File: src/rtl/alu_op_responder.sv
// Sequential 8-bit ALU responder: valid/ready request in, valid/ready result out.
// Single-cycle ops run in EXEC; MUL is an iterative shift-add over WIDTH cycles.
module alu_op_responder #(
  parameter int unsigned WIDTH = 8
) (
  input  logic             clk,
  input  logic             rst,
  input  logic             req_valid,
  output logic             req_ready,
  input  logic [WIDTH-1:0] req_a,
  input  logic [WIDTH-1:0] req_b,
  input  logic [2:0]       req_op,
  output logic             rsp_valid,
  input  logic             rsp_ready,
  output logic [WIDTH-1:0] rsp_data,
  output logic             rsp_carry,
  output logic             rsp_zero,
  output logic             busy
);

  localparam int unsigned SW = $clog2(WIDTH);
  localparam int unsigned CW = $clog2(WIDTH + 1);

  typedef enum logic [1:0] {IDLE, EXEC, MUL, RESP} state_t;

  state_t             state;
  logic [WIDTH-1:0]   a_q;
  logic [WIDTH-1:0]   b_q;
  logic [2:0]         op_q;
  logic [2*WIDTH-1:0] mcand;
  logic [2*WIDTH-1:0] acc;
  logic [2*WIDTH-1:0] acc_next;
  logic [WIDTH-1:0]   mplier;
  logic [CW-1:0]      cnt;

  logic [WIDTH-1:0]   alu_res;
  logic               alu_carry;
  logic [SW-1:0]      sh;
  logic [WIDTH:0]     shl;
  logic [WIDTH:0]     shr;
  logic               accept;

  // In RESP a new request may only enter alongside the result handshake.
  always_comb begin
    req_ready = 1'b0;
    if (!rst) begin
      req_ready = (state == IDLE) || ((state == RESP) && rsp_ready);
    end
  end

  assign accept = req_valid && req_ready;
  assign busy   = (state == EXEC) || (state == MUL);

  always_comb begin
    alu_res   = '0;
    alu_carry = 1'b0;
    sh        = b_q[SW-1:0];
    shl       = '0;
    shr       = '0;
    case (op_q)
      3'd0: {alu_carry, alu_res} = {1'b0, a_q} + {1'b0, b_q};
      3'd1: begin
        alu_res   = a_q - b_q;
        alu_carry = (a_q < b_q);
      end
      3'd2: alu_res = a_q & b_q;
      3'd3: alu_res = a_q | b_q;
      3'd4: alu_res = a_q ^ b_q;
      // The extra bit beside the operand catches the last bit shifted out.
      3'd5: begin
        shl       = {1'b0, a_q} << sh;
        alu_res   = shl[WIDTH-1:0];
        alu_carry = shl[WIDTH];
      end
      3'd6: begin
        shr       = {a_q, 1'b0} >> sh;
        alu_res   = shr[WIDTH:1];
        alu_carry = shr[0];
      end
      default: begin
        alu_res   = '0;
        alu_carry = 1'b0;
      end
    endcase
  end

  always_comb begin
    acc_next = acc;
    if (mplier[0]) begin
      acc_next = acc + mcand;
    end
  end

  always_ff @(posedge clk) begin
    if (rst) begin
      state     <= IDLE;
      rsp_valid <= 1'b0;
      rsp_data  <= '0;
      rsp_carry <= 1'b0;
      rsp_zero  <= 1'b0;
      a_q       <= '0;
      b_q       <= '0;
      op_q      <= '0;
      mcand     <= '0;
      acc       <= '0;
      mplier    <= '0;
      cnt       <= '0;
    end else if (accept) begin
      a_q       <= req_a;
      b_q       <= req_b;
      op_q      <= req_op;
      mcand     <= {{WIDTH{1'b0}}, req_a};
      mplier    <= req_b;
      acc       <= '0;
      cnt       <= CW'(WIDTH);
      rsp_valid <= 1'b0;
      state     <= (req_op == 3'd7) ? MUL : EXEC;
    end else begin
      case (state)
        EXEC: begin
          rsp_data  <= alu_res;
          rsp_carry <= alu_carry;
          rsp_zero  <= (alu_res == '0);
          rsp_valid <= 1'b1;
          state     <= RESP;
        end
        MUL: begin
          acc    <= acc_next;
          mcand  <= mcand << 1;
          mplier <= mplier >> 1;
          cnt    <= cnt - 1'b1;
          // Final iteration: publish the accumulator including this step's add.
          if (cnt == CW'(1)) begin
            rsp_data  <= acc_next[WIDTH-1:0];
            rsp_carry <= |acc_next[2*WIDTH-1:WIDTH];
            rsp_zero  <= (acc_next[WIDTH-1:0] == '0);
            rsp_valid <= 1'b1;
            state     <= RESP;
          end
        end
        RESP: begin
          if (rsp_ready) begin
            rsp_valid <= 1'b0;
            state     <= IDLE;
          end
        end
        default: state <= IDLE;
      endcase
    end
  end

endmodule

File: config.mk
export PLATFORM = asap7
export DESIGN_NAME = alu_op_responder
export DESIGN_NICKNAME = d
export VERILOG_FILES = /design/src/rtl/alu_op_responder.sv
export SDC_FILE = /design/constraint.sdc
export NUM_CORES = 1
export LEC_CHECK = 0
export BUFFER_PORTS_ARGS = -buffer_cell BUFx2_ASAP7_75t_R
export CORE_MARGIN = 1
export CORE_UTILIZATION = 50
export CORNER = TC
export DETAILED_ROUTE_END_ITERATION = 8
export HOLD_SLACK_MARGIN = 12.0
export PLACE_DENSITY = 0.82
export SLEW_MARGIN = 25
export SYNTH_ARGS = -nofsm -noshare
export SYNTH_HDL_FRONTEND = slang
export SYNTH_SLANG_ARGS = --single-unit
File: constraint.sdc
# times in ps, capacitances in fF
create_clock -name clk -period 440 [get_ports clk]
set_clock_uncertainty 20 [all_clocks]
set_input_delay 132 -clock clk [delete_from_list [all_inputs] [get_ports clk]]
set_output_delay 132 -clock clk [all_outputs]
set_load 0.5 [all_outputs]
== After elaboration in Yosys (flattened, before gate mapping) ==
Cells that the tools add are included.
Storage, ports and cells
  register bits after elaboration: 76
  output and inout port bits: 13
Operators by class
  $add $sub $neg: 4
  $lt $le $gt $ge: 1
  equal/unequal tests: 15
  shift-type cells: 2
  mux-type cells: 24
  bitwise operators: 4
  reduce and logical (&&, ||, !) cells: 16
Operator list (count)
  $pmux 8 s7: 1
  $mux 8: 5
  $add 16x16->16: 1
  $logic_not 8->1: 2
  $mux 16: 1
  $pmux 8 s2: 1
  $eq 3x3->1 const B: 4
  $add 8x8->9: 1
  $shl 8x3->9: 1
  $shr 9x3->9: 1
  $and 8x8->8: 1
  $lt 8x8->1: 1
  $mux 2: 4
  $mux 4: 2
  $or 8x8->8: 1
  $reduce_or 8->1: 1
  $sub 8x8->8: 1
  $xor 8x8->8: 1
  $eq 3x2->1 const B: 2
  $pmux 2 s3: 1
  $reduce_and 3->1: 2
  $mux 1: 5
  $eq 2x2->1 const B: 2
  $eq 4x1->1 const B: 1
  19 further kinds: 23

== Longest topological paths before layout ==
Gate-level depths: netlist of run 1.
  depth after elaboration: 7
  gate-level depth with buffers: 14
  depth with buffers taken out: 13

== Worst setup path before layout of run 1 ==
Ideal clock, no wire load.
  path type: reg2reg
  start: reg b_q[1]
  end: reg rsp_zero
  data arrival time: 413.0 ps
  path slack: -13.2 ps
  stages on the path, launching flop included: 13
  path through: DFFHQNx1 > INVx1 > BUFx2 > FAx1 > MAJx2 > MAJx2 > MAJx2 > MAJx2 > XOR2x2 > AOI221x1 > AND5x1 > AO32x1 > OA211x2
On the way
  word-level cells in the longest chain between the ends: 4
  elaborated cells on any way between the ends: 10
  those cells by class: 2 x add/sub; 2 x shift; 2 x mux; 3 x bitwise; 1 x reduce/logical
RTL lines
  from (decl): line 28  | logic [WIDTH-1:0] b_q;
  from (signal assigned): line 110  | b_q <= req_b;
  $sub 8x8->8, or another cell as far along: line 63  | alu_res = a_q - b_q;
  $pmux 8 s7 (*): line 60  | case (op_q)
  $logic_not 8->1 (*): line 123  | rsp_zero <= (alu_res == '0);
  $pmux 1 s2 (*): line 119  | case (state)
  to (signal assigned): line 123
  to (signal assigned): line 136  | rsp_zero <= (acc_next[WIDTH-1:0] == '0);
  to (decl): line 17  | output logic rsp_zero,
Every way passes the cells marked *; elsewhere a longest branch is shown, timed or not.
A chain may end at the register's enable or synchronous reset.

== Worst setup path after layout of run 1 ==
  start: reg mcand[1]
  end: reg rsp_carry
On the way
  word-level cells in the longest chain between the ends: 5
RTL lines
  from (decl): line 30  | logic [2*WIDTH-1:0] mcand;
  from (signal assigned): line 112  | mcand <= {{WIDTH{1'b0}}, req_a};
  from (signal assigned): line 129  | mcand <= mcand << 1;
  $add 16x16->16: line 90  | acc_next = acc + mcand;
  $mux 16: line 89  | if (mplier[0]) begin
  $reduce_or 8->1: line 135  | rsp_carry <= |acc_next[2*WIDTH-1:WIDTH];
  $mux 1: line 133  | if (cnt == CW'(1)) begin
  $pmux 1 s2: line 119
  to (signal assigned): line 122  | rsp_carry <= alu_carry;
  to (signal assigned): line 135
  to (decl): line 16  | output logic rsp_carry,
No other way between the ends. The select of a mux whose other input is x is not followed.

==> load_flow_metrics.sql, run 1 <==
INSERT INTO impl_metrics (metric_group, metric, value, unit) VALUES
('power_and_ir_drop', 'power_switching_share', '33.3', '%'),
('place', 'place_congestion', '0.603', ''),
('setup_path', 'crit_path_start_kind', 'register', ''),
('floorplanning', 'floorplan.initialDensity', '50.8', '%'),
('logic_synthesis', 'fraction_of_the_mapped_netlist_area_in_adder_cells', '3.83', '%'),
('clock_tree', 'h-tree-depth', '3', ''),
('setup_path', 'arrival', '471', 'ps'),
('setup_path', 'timing.critical_path.mode_cell', 'OR4x1_ASAP7_75t_R', ''),
('clock_tree', 'clk_pin_slew', '24', 'ps'),
('clock_tree', 'clock_sink_count', '76', ''),
('setup_path', 'criticalPathCategory', 'register to register', ''),
('place', 'pre_cts_slack', '5.57', 'ps'),
('logic_synthesis', 'synth_compound_gate_area_share', '32.8', '%'),
('grt', 'gr-usage-all-layers', '9.77', '%'),
('floorplanning', 'row_count', '50', ''),
('grt', 'grt_use_m4', '2.33', '%'),
('grt', 'number_of_global_route_vias_before_repair', '6231', ''),
('logic_synthesis', 'synth_seq_cells', '76', ''),
('power_and_ir_drop', 'internal_power', '0.409', 'mW'),
('hold_path', 'timing.hold.worst.class', 'register to register', ''),
('logic_synthesis', 'asyncSetResetFlopFracSynth', '0', '%'),
('logic_synthesis', 'syn_nets', '777', ''),
('clock_tree', 'cts.root.buffer_cell', 'BUFx4_ASAP7_75t_R', ''),
('logic_synthesis', 'yosys_most_used_dff', 'DFFHQNx1_ASAP7_75t_R', ''),
('sta', 'post-route-worst-setup-slack', '10.1', 'ps'),
('logic_synthesis', 'main_combinational_cell_family_by_area_after_synthesis', 'compound AO/OA/AOI/OAI gates', ''),
('final_layout', 'areaGrowthSynthToFinish', '7.14', '%'),
('logic_synthesis', 'synth_simple_gate_area_share', '21.2', '%'),
('setup_path', 'critical_path.endpoint_type', 'register', ''),
('clock_tree', 'cts_buf_count', '9', ''),
('job', 'max-cap-violations', '0', ''),
('sta', 'finalHoldWorstSlack', '34.3', 'ps'),
('grt', 'grt_start_max_net_pins', '26', ''),
('final_layout', 'antenna-diode-count', '0', ''),
('logic_synthesis', 'synth-xor-area-share', '10.1', '%'),
('logic_synthesis', 'ys_top_cells_by_count', 'DFFHQNx1_ASAP7_75t_R, AO21x1_ASAP7_75t_R, OA211x2_ASAP7_75t_R', ''),
('grt', 'global_route.peak_usage_layer', 'M2', ''),
('power_and_ir_drop', 'combPwrFrac', '35.3', '%'),
('floorplanning', 'core', '184', 'um^2'),
('setup_path', 'critical_path_peak_fanout', '3', ''),
('logic_synthesis', 'synth_area_leader_cell', 'DFFHQNx1_ASAP7_75t_R', ''),
('route', 'postRouteWirelength', '1980', 'um'),
('sta', 'final_min_period_over_clock_period', '97.7', '%'),
('sta', 'tightestPinTransition', '120', 'ps'),
('sta', 'fin_setup_tns', '0', 'ps'),
('clock_tree', 'cts_tree', 'done', ''),
('power_and_ir_drop', 'total_leakage_power', '97.4', 'nW'),
('logic_synthesis', 'syn_area', '93.4', 'um^2'),
('grt', 'groute.layer.m3.usage', '19.3', '%'),
('logic_synthesis', 'yosysWarnings', '1', ''),
('run_status', 'outcome', 'completed', ''),
('logic_synthesis', 'yosysSeqAreaShare', '23.7', '%'),
('logic_synthesis', 'synth_top_area_share', '23.7', '%'),
('route', 'avgRoutedWirePerCell', '2.23', 'um'),
('power_and_ir_drop', 'p_switching', '0.204', 'mW'),
('logic_synthesis', 'post_synth_num_cell_types', '43', ''),
('setup_path', 'crit_path_top_delay_cell', 'DFFHQNx1_ASAP7_75t_R', ''),
('setup_path', 'critical_path_cell_by_cell', 'INVx2, FAx1, MAJx2, OA211x2, OR4x1, AND2x2, AND3x1, OR4x1, XNOR2x1, OR5x1, AO32x1', ''),
('sta', 'max_slew_margin', '62.4', '%'),
('power_and_ir_drop', 'share_seq_of_total_power', '40.0', '%'),
('route', 'firstDrtPassIters', '4', ''),
('route', 'drt.antenna.violating_nets', '0', ''),
('route', 'drc', '0', ''),
('route', 'drt_iter0_drc', '201', ''),
('logic_synthesis', 'netlist_top_cells_area', 'DFFHQNx1_ASAP7_75t_R, OA211x2_ASAP7_75t_R, AO21x1_ASAP7_75t_R', ''),
('power_and_ir_drop', 'totalPowerFinal', '0.614', 'mW'),
('logic_synthesis', 'synth_most_common_cell', 'DFFHQNx1_ASAP7_75t_R', ''),
('place', 'hpwlAfterDp', '1570', 'um'),
('place', 'io_buffers', '35', ''),
('floorplanning', 'floorplan.die.width', '15.7', 'um'),
('grt', 'grt_first_pass_wirelength', '3090', 'um');
-- final timing paths --
kind | startpoint | to | slack [ps] | cells past startpoint
worst min register to register | mcand[15] | mcand[15] | 34 | 1
worst min-delay path | mcand[15] | mcand[15] | 34 | 1
worst max-delay path | mcand[1] | rsp_carry | 10 | 11
worst max register to register | mcand[1] | rsp_carry | 10 | 11
-- metrics by stage --
| stage | cell area, um^2 | utilization [%] | instances |
|---|---|---|---|
| 6_report | 100 | 54.5 | 886 |
| 5_1_grt | 100 | 54.5 | 886 |
| 3_5_place_dp | 97.6 | 53.1 | 865 |
| 4_1_cts | 99.6 | 54.2 | 881 |
| 2_1_floorplan | 93.4 | - | 750 |
| 3_3_place_gp | 97.6 | 53.1 | 865 |
-- layout by cell type, fill, tap and decap left out, types with 3 or more instances in the layout --
master and n:
AND4x1_ASAP7_75t_R 8, MAJx2_ASAP7_75t_R 21, FAx1_ASAP7_75t_R 4, OR2x2_ASAP7_75t_R 32, XNOR2x1_ASAP7_75t_R 6, OA21x2_ASAP7_75t_R 31
AO21x1_ASAP7_75t_R 61, AO32x1_ASAP7_75t_R 6, NAND2x1_ASAP7_75t_R 45, DFFHQNx1_ASAP7_75t_R 75, OR3x1_ASAP7_75t_R 30, XOR2x2_ASAP7_75t_R 22
AO211x2_ASAP7_75t_R 7, OAI21x1_ASAP7_75t_R 13, OA22x2_ASAP7_75t_R 10, AO22x1_ASAP7_75t_R 3, AOI21x1_ASAP7_75t_R 7, BUFx4_ASAP7_75t_R 9
AND5x1_ASAP7_75t_R 3, OA222x2_ASAP7_75t_R 3, BUFx2_ASAP7_75t_R 36, BUFx3_ASAP7_75t_R 51, AOI211x1_ASAP7_75t_R 9, OA33x2_ASAP7_75t_R 3
AND3x1_ASAP7_75t_R 17, OAI22x1_ASAP7_75t_R 24, OA221x2_ASAP7_75t_R 3, INVx2_ASAP7_75t_R 5, OA211x2_ASAP7_75t_R 58, NOR2x1_ASAP7_75t_R 24
AND2x2_ASAP7_75t_R 41, OA31x2_ASAP7_75t_R 3, XNOR2x2_ASAP7_75t_R 30, OR4x1_ASAP7_75t_R 12, AO221x1_ASAP7_75t_R 4, INVx1_ASAP7_75t_R 52
-- sequential cells by signal (all words and copies together), names as in the netlist --
signal,flops
a_q,8
acc,16
b_q,8
cnt,4
mcand,16
mplier,8
op_q,3
rsp_carry,1
rsp_data,8
rsp_valid,1
rsp_zero,1
state,2
-- critical path, delay by kind of cell, from the launching register on --
kind                     cells  cell delay (ps)
AND/OR/NAND/NOR              5              175
adder cells (fa/ha/maj)      2               62
XOR/XNOR                     1               25
buffers and inverters        1               18
AO/OA/AOI/OAI                2               63
flip-flops                   1               62
-- power groups by stage --
stage	logic [mW]	clock network (mW)	registers (mW)
floorplan	0.194	0	0.244
global placement	0.212	0	0.254
detailed placement	0.213	0	0.254
CTS	0.213	0.152	0.245
global route	0.225	0.158	0.247
finish	0.216	0.152	0.245
-- final cells by class --
| class | instances | area, um^2 |
|---|---|---|
| clock buffer | 13 | 1.66 |
| clock inverter | 3 | 0.306 |
| fill | 882 | 83.7 |
| inverter | 57 | 2.57 |
| multi-input combinational | 551 | 63.4 |
| sequential | 76 | 22.2 |
| tap | 100 | 2.92 |
| timing repair buffer | 86 | 7.01 |
-- what timing repair did --
action | CTS | global route
setup endpoints to repair | 0 | 4
hold buffers | 0 | 0
setup buffers | 0 | 5
resized for setup | 0 | 3
-- cells by family after synthesis --
kind of cell,count (synthesis)
xor+xnor,58
fa+ha+maj,25
flops,76
buf+inv,123
compound gates,250
simple gates,218
-- per-layer routing --
layer  part of all wire [%]  wire, um
M2                       38       754
M7                        0         0
M6                        0         0
M5                      2.4        48
M3                       48       954
M4                       11       222
Power figures use the tool's default switching activity.
==> run 2, diff against run 1 <==
--- a/config.mk
+++ b/config.mk
@@ -6,7 +6,7 @@
 export NUM_CORES = 1
 export LEC_CHECK = 0
 export BUFFER_PORTS_ARGS = -buffer_cell BUFx2_ASAP7_75t_R
-export CORE_MARGIN = 1
+export CORE_MARGIN = 1.2
 export CORE_UTILIZATION = 50
 export CORNER = TC
 export DETAILED_ROUTE_END_ITERATION = 8
==> load_flow_metrics.sql, run 2 (synthesis gave the netlist of run 1 again) <==
INSERT INTO impl_metrics (metric_group, metric, value, unit) VALUES
('job', 'max-cap-violations', '0', ''),
('final_layout', 'areaGrowthSynthToFinish', '8.32', '%'),
('sta', 'hold_viol', '0', ''),
('place', 'pre_cts_slack', '1.73', 'ps'),
('power_and_ir_drop', 'vdd_drop_max', '2.38', 'mV'),
('hold_path', 'timing.hold.worst.class', 'register to register', ''),
('floorplanning', 'floorplan.die.width', '16.1', 'um'),
('route', 'firstDrtPassIters', '4', ''),
('floorplanning', 'row_count', '50', ''),
('setup_path', 'cp_data_required_time', '473', 'ps'),
('route', 'postRouteWirelength', '2000', 'um'),
('clock_tree', 'cts.path.max_buffers', '2', ''),
('floorplanning', 'chipHeight', '16.1', 'um'),
('setup_path', 'critical_path.endpoint_type', 'register', ''),
('setup_path', 'arrival', '470', 'ps'),
('sta', 'period_needed', '437', 'ps'),
('place', 'io_buffers', '35', ''),
('route', 'drt.antenna.violating_nets', '0', ''),
('clock_tree', 'cts_tree', 'done', ''),
('place', 'place_congestion', '0.623', ''),
('grt', 'globalRoute.totalOverflow', '0', ''),
('sta', 'max_slew_margin', '66.8', '%'),
('sta', 'post-route-worst-setup-slack', '2.94', 'ps'),
('route', 'vias', '7019', ''),
('sta', 'timing.final.setup_violations', '0', ''),
('sta', 'final_max_slew_viol_count', '0', ''),
('final_layout', 'nNetsFinal', '816', ''),
('grt', 'number_of_global_route_vias_before_repair', '6275', ''),
('clock_tree', 'clock_sink_count', '76', ''),
('grt', 'grt_first_pass_wirelength', '3170', 'um'),
('power_and_ir_drop', 'total_leakage_power', '99.6', 'nW'),
('clock_tree', 'clk_pin_slew', '29', 'ps'),
('clock_tree', 'cts_buf_count', '9', ''),
('final_layout', 'most_common_cell_after_layout_fill_and_taps_aside', 'DFFHQNx1_ASAP7_75t_R', ''),
('route', 'avgRoutedWirePerCell', '2.24', 'um'),
('sta', 'achievable-frequency', '2290', 'MHz'),
('route', 'viasPerCell', '7.85', ''),
('clock_tree', 'postCtsHoldBufs', '0', ''),
('floorplanning', 'core', '184', 'um^2'),
('route', 'drt_iter0_drc', '242', ''),
('setup_path', 'criticalPathCategory', 'register to register', ''),
('floorplanning', 'design.portCount', '36', ''),
('place', 'hpwlAfterDp', '1570', 'um'),
('setup_path', 'crit_path_start_kind', 'register', ''),
('power_and_ir_drop', 'pwr_density_cell', '6310', 'mW/mm^2'),
('route', 'drc', '0', ''),
('sta', 'final_min_period_over_clock_period', '99.3', '%'),
('final_layout', 'antenna-diode-count', '0', ''),
('clock_tree', 'h-tree-depth', '3', ''),
('final_layout', 'nFillCells', '872', ''),
('clock_tree', 'clk_latency', '67', 'ps'),
('final_layout', 'most-common-layout-cells', 'DFFHQNx1_ASAP7_75t_R, AO21x1_ASAP7_75t_R, BUFx3_ASAP7_75t_R, OA211x2_ASAP7_75t_R, INVx1_ASAP7_75t_R', ''),
('grt', 'grt_start_max_net_pins', '26', ''),
('final_layout', 'reg_top3', 'acc: 16 flops, mcand: 16 flops', ''),
('sta', 'fin_setup_tns', '0', 'ps'),
('final_layout', 'number_of_standard_cells_in_the_final_layout_excluding_fillers', '894', ''),
('final_layout', 'layout-drive-gt1-share', '48.1', '%'),
('sta', 'tightestPinTransition', '106', 'ps'),
('setup_path', 'critical_path_peak_fanout', '4', ''),
('grt', 'gr-usage-all-layers', '9.29', '%'),
('floorplanning', 'fp.dieArea', '258', 'um^2'),
('run_status', 'outcome', 'completed', ''),
('floorplanning', 'floorplan.initialDensity', '50.8', '%'),
('place', 'placed_cells_incl_taps', '870', ''),
('clock_tree', 'cts.root.buffer_cell', 'BUFx4_ASAP7_75t_R', '');
## run 2: cell types whose count changed in the layout (fill, tap and decap cells not counted)
| cell | change |
|---|---|
| BUFx3_ASAP7_75t_R | +8 |
| BUFx4f_ASAP7_75t_R | -2 |
| AND2x2_ASAP7_75t_R | -1 |
| AND2x4_ASAP7_75t_R | +1 |
| BUFx24_ASAP7_75t_R | +1 |
| DFFHQNx1_ASAP7_75t_R | -1 |
| DFFHQNx2_ASAP7_75t_R | +1 |
| INVx2_ASAP7_75t_R | -1 |
| INVx3_ASAP7_75t_R | +1 |
| INVx6_ASAP7_75t_R | +1 |
## run 2: cell type report
| type | count | area, um^2 | share of cell area (%) |
|---|---|---|---|
| Multi-Input combinational cell | 551 | 63.5 | 62.7 |
| Sequential cell | 76 | 22.2 | 21.9 |
| Timing Repair Buffer | 94 | 7.71 | 7.63 |
| Tap cell | 100 | 2.92 | 2.88 |
| Inverter | 57 | 2.58 | 2.55 |
| Clock buffer | 12 | 1.87 | 1.85 |
| Clock inverter | 4 | 0.423 | 0.418 |
## run 2: worst paths after layout
path | start | endpoint | slack, ps | cells past startpoint
setup / recovery | b_q[0] | rsp_zero | 3 | 12
hold reg to reg | mcand[15] | mcand[15] | 34 | 1
hold / removal | mcand[15] | mcand[15] | 34 | 1
setup reg to reg | b_q[0] | rsp_zero | 3 | 12
## run 2: metal layers
layer | global-route usage (%) | vias to the layer above | part of all wire [%] | wire [um]
M7 | 0 | - | 0 | 0
M6 | 0 | 0 | 0 | 0
M5 | 1.80 | 0 | 1.6 | 33
M4 | 2.15 | 27 | 11 | 226
M3 | 18.3 | 470 | 48 | 969
M2 | 22.8 | 3786 | 39 | 775
M1 | - | 2736 | - | -
## run 2: what timing repair did
item                       4_1_cts  5_1_grt
setup buffers                    0        8
setup endpoints to repair        1        4
gates resized for setup          1        5
cloned                           0        0
pin swaps                        0       10
## run 2: where the power goes
| group | switching [mW] | internal, mW |
|---|---|---|
| sequential | 0.0194 | 0.225 |
| combinational | 0.108 | 0.113 |
| clock | 0.0827 | 0.0899 |
## run 2: per-stage QoR
step	hold WS (ps)	power [mW]	utilization, %	area (um^2)
2_1_floorplan	33.1	0.438	-	93.4
3_3_place_gp	34.8	0.467	53.4	98.0
3_5_place_dp	34.8	0.469	53.4	98.0
4_1_cts	34.6	0.634	54.6	100
5_1_grt	34.8	0.655	55.1	101
6_report	34.3	0.638	55.1	101
## run 2: worst max-delay path, cell delays in order (launching register included)
cell and delay [ps]:
DFFHQNx1_ASAP7_75t_R 72, INVx2_ASAP7_75t_R 15, AND2x4_ASAP7_75t_R 22, FAx1_ASAP7_75t_R 27
INVx1_ASAP7_75t_R 22, FAx1_ASAP7_75t_R 44, XNOR2x2_ASAP7_75t_R 46, NAND2x1_ASAP7_75t_R 10
OA211x2_ASAP7_75t_R 27, OA211x2_ASAP7_75t_R 28, AND5x1_ASAP7_75t_R 38, AO32x1_ASAP7_75t_R 25
OA211x2_ASAP7_75t_R 26
==> run 3, diff against run 2 <==
--- a/config.mk
+++ b/config.mk
@@ -11,7 +11,7 @@
 export CORNER = TC
 export DETAILED_ROUTE_END_ITERATION = 8
 export HOLD_SLACK_MARGIN = 12.0
-export PLACE_DENSITY = 0.82
+export PLACE_DENSITY = 0.79
 export SLEW_MARGIN = 25
 export SYNTH_ARGS = -nofsm -noshare
 export SYNTH_HDL_FRONTEND = slang
==> constraint.sdc (replaced) <==
# times in ps, capacitances in fF
create_clock -name clk -period 464 [get_ports clk]
set_clock_uncertainty 20 [all_clocks]
set_input_delay 139.2 -clock clk [delete_from_list [all_inputs] [get_ports clk]]
set_output_delay 139.2 -clock clk [all_outputs]
set_load 0.5 [all_outputs]
==> load_flow_metrics.sql, run 3 (synthesis gave the netlist of run 1 again) <==
INSERT INTO impl_metrics (metric_group, metric, value, unit) VALUES
('run_status', 'outcome', 'completed', ''),
('final_layout', 'nFillCells', '925', ''),
('setup_path', 'critical_path_peak_fanout', '9', ''),
('clock_tree', 'h-tree-depth', '3', ''),
('place', 'io_buffers', '35', ''),
('clock_tree', 'postCtsHoldBufs', '0', ''),
('grt', 'grt_start_max_net_pins', '26', ''),
('power_and_ir_drop', 'power_switching_share', '32.1', '%'),
('grt', 'number_of_global_route_vias_before_repair', '6050', ''),
('power_and_ir_drop', 'power.share.clock', '29.1', '%'),
('place', 'place_congestion', '0.596', ''),
('final_layout', 'most-common-layout-cells', 'DFFHQNx1_ASAP7_75t_R, AO21x1_ASAP7_75t_R, OA211x2_ASAP7_75t_R, INVx1_ASAP7_75t_R, NAND2x1_ASAP7_75t_R', ''),
('final_layout', 'most_common_cell_after_layout_fill_and_taps_aside', 'DFFHQNx1_ASAP7_75t_R', ''),
('floorplanning', 'fp.dieArea', '258', 'um^2'),
('route', 'avgRoutedWirePerCell', '2.22', 'um'),
('route', 'postRouteWirelength', '1930', 'um'),
('final_layout', 'areaGrowthSynthToFinish', '6.39', '%'),
('setup_path', 'arrival', '293', 'ps'),
('final_layout', 'nNetsFinal', '794', ''),
('setup_path', 'reg2reg_setup_slack', '16', 'ps'),
('floorplanning', 'design.portCount', '36', ''),
('floorplanning', 'chipHeight', '16.1', 'um'),
('grt', 'groute.layer.m3.usage', '18.3', '%'),
('place', 'hpwlAfterDp', '1540', 'um'),
('grt', 'gr-usage-all-layers', '9.03', '%'),
('route', 'drt_iter0_drc', '197', ''),
('floorplanning', 'floorplan.die.width', '16.1', 'um'),
('sta', 'hold_viol', '0', ''),
('setup_path', 'regToRegStartpoint', 'mcand[0]', ''),
('power_and_ir_drop', 'p_switching', '0.197', 'mW'),
('power_and_ir_drop', 'total_leakage_power', '95.8', 'nW'),
('setup_path', 'criticalPathCategory', 'register to output pin', ''),
('sta', 'max_slew_margin', '63.6', '%'),
('hold_path', 'timing.hold.worst.class', 'register to register', ''),
('power_and_ir_drop', 'combPwrFrac', '33.0', '%'),
('clock_tree', 'clk_latency', '67', 'ps'),
('clock_tree', 'cts.root.buffer_cell', 'BUFx4_ASAP7_75t_R', ''),
('power_and_ir_drop', 'pwr_density_cell', '6170', 'mW/mm^2'),
('sta', 'achievable-frequency', '2210', 'MHz'),
('hold_path', 'min_to', 'mcand[15]', ''),
('sta', 'tightestPinTransition', '116', 'ps'),
('clock_tree', 'clock_sink_count', '76', ''),
('final_layout', 'antenna-diode-count', '0', ''),
('clock_tree', 'clk_pin_slew', '29', 'ps'),
('power_and_ir_drop', 'share_seq_of_total_power', '38.0', '%'),
('sta', 'final_min_period_over_clock_period', '97.3', '%'),
('grt', 'global_route.peak_usage_layer', 'M2', ''),
('sta', 'timing.final.setup_violations', '0', ''),
('final_layout', 'reg_top3', 'acc: 16 flops, mcand: 16 flops', ''),
('final_layout', 'layout-drive-gt1-share', '46.1', '%'),
('sta', 'rsz_0062_raised_after_global_routing', 'no', ''),
('floorplanning', 'floorplan.initialDensity', '50.8', '%'),
('route', 'viasPerCell', '7.84', ''),
('route', 'drt.antenna.violating_nets', '0', ''),
('clock_tree', 'cts_post_setup_buffers_inserted', '0', ''),
('setup_path', 'regToRegEndpoint', 'rsp_carry', ''),
('grt', 'grt_first_pass_wirelength', '3050', 'um'),
('sta', 'final_max_slew_viol_count', '0', ''),
('setup_path', 'crit_path_start_kind', 'register', ''),
('sta', 'period_needed', '452', 'ps'),
('hold_path', 'hp-start', 'mcand[15]', ''),
('setup_path', 'critical_path.endpoint_type', 'output pin', ''),
('power_and_ir_drop', 'internal_power', '0.416', 'mW'),
('setup_path', 'crit_path_top_delay_cell', 'DFFHQNx1_ASAP7_75t_R', ''),
('setup_path', 'slowest_delay', '79', 'ps'),
('floorplanning', 'row_count', '50', ''),
('route', 'drc', '0', ''),
('setup_path', 'reg2reg_depth', '11', ''),
('hold_path', 'worst_hold_path_cells', '1', ''),
('final_layout', 'final_core_occ', '54.1', '%'),
('setup_path', 'critical_path_cell_by_cell', 'INVx2, AND3x1, AOI21x1, NOR2x1, BUFx2', ''),
('clock_tree', 'cts_buf_count', '9', ''),
('route', 'vias', '6833', ''),
('clock_tree', 'cts_tree', 'done', ''),
('power_and_ir_drop', 'vdd_drop_max', '2.06', 'mV'),
('sta', 'fin_setup_tns', '0', 'ps'),
('grt', 'grt_use_m4', '1.95', '%'),
('clock_tree', 'cts.path.max_buffers', '2', ''),
('grt', 'grtUsagem2', '22.0', '%'),
('floorplanning', 'core', '184', 'um^2'),
('setup_path', 'cp_data_required_time', '305', 'ps'),
('clock_tree', 'cts_repair_resize_count', '0', ''),
('job', 'max-cap-violations', '0', ''),
('route', 'firstDrtPassIters', '4', ''),
('grt', 'globalRoute.totalOverflow', '0', '');
run 3: changes by cell type in the layout (fill, tap and decap cells not counted), sizes merged:
| cell | previous run | this run |
|---|---|---|
| INV | 61 | 60 |
| BUF | 106 | 85 |
run 3: worst max-delay path by stage:
stage	from	endpoint	slack, ps	depth (start not counted)
finish	state[0]	req_ready	12	5
global route	state[0]	req_ready	2	5
CTS	state[0]	req_ready	12	5
detailed placement	mcand[0]	rsp_carry	26	11
global placement	mcand[0]	rsp_carry	29	11
floorplan	b_q[1]	rsp_zero	11	12
run 3: worst max-delay path, delay by kind of cell (launching register included):
family / cells / cell delay [ps]
AOI/OAI and AO/OA: 1 / 15
buffers and inverters: 2 / 62
DFF: 1 / 79
and+or+nand+nor: 2 / 68
run 3: power by group through the flow:
stage | clock, mW | sequential [mW] | combinational [mW]
floorplan | 0 | 0.232 | 0.183
global placement | 0 | 0.241 | 0.200
detailed placement | 0 | 0.241 | 0.201
CTS | 0.179 | 0.233 | 0.201
global route | 0.184 | 0.234 | 0.211
finish | 0.178 | 0.233 | 0.202
run 3: final cells by class:
type / instances / area (um^2) / area share [%]
Multi-Input combinational cell: 551 / 63.4 / 63.8
Clock inverter: 3 / 0.335 / 0.338
Sequential cell: 76 / 22.2 / 22.3
Inverter: 57 / 2.54 / 2.55
Tap cell: 100 / 2.92 / 2.94
Clock buffer: 13 / 2.20 / 2.22
Timing Repair Buffer: 72 / 5.79 / 5.83
run 3: per-layer routing:
metal	vias up	routed length (um)	part of all wire, %
M7	-	0	0
M6	0	2	0.10
M5	2	19	0.98
M4	21	200	10
M3	407	948	49
M2	3710	763	39
M1	2693	-	-
run 3: metrics by stage:
step | total power, mW | cells | hold WS, ps | worst slack, ps | cell area, um^2
finish | 0.613 | 872 | 35.3 | 12.3 | 99.3
global route | 0.628 | 872 | 36.6 | 1.66 | 99.3
CTS | 0.613 | 872 | 35.6 | 11.7 | 99.3
detailed placement | 0.442 | 856 | 35.6 | 26.0 | 96.8
global placement | 0.441 | 856 | 34.9 | 29.3 | 96.8
floorplan | 0.415 | 750 | 33.1 | 10.8 | 93.4
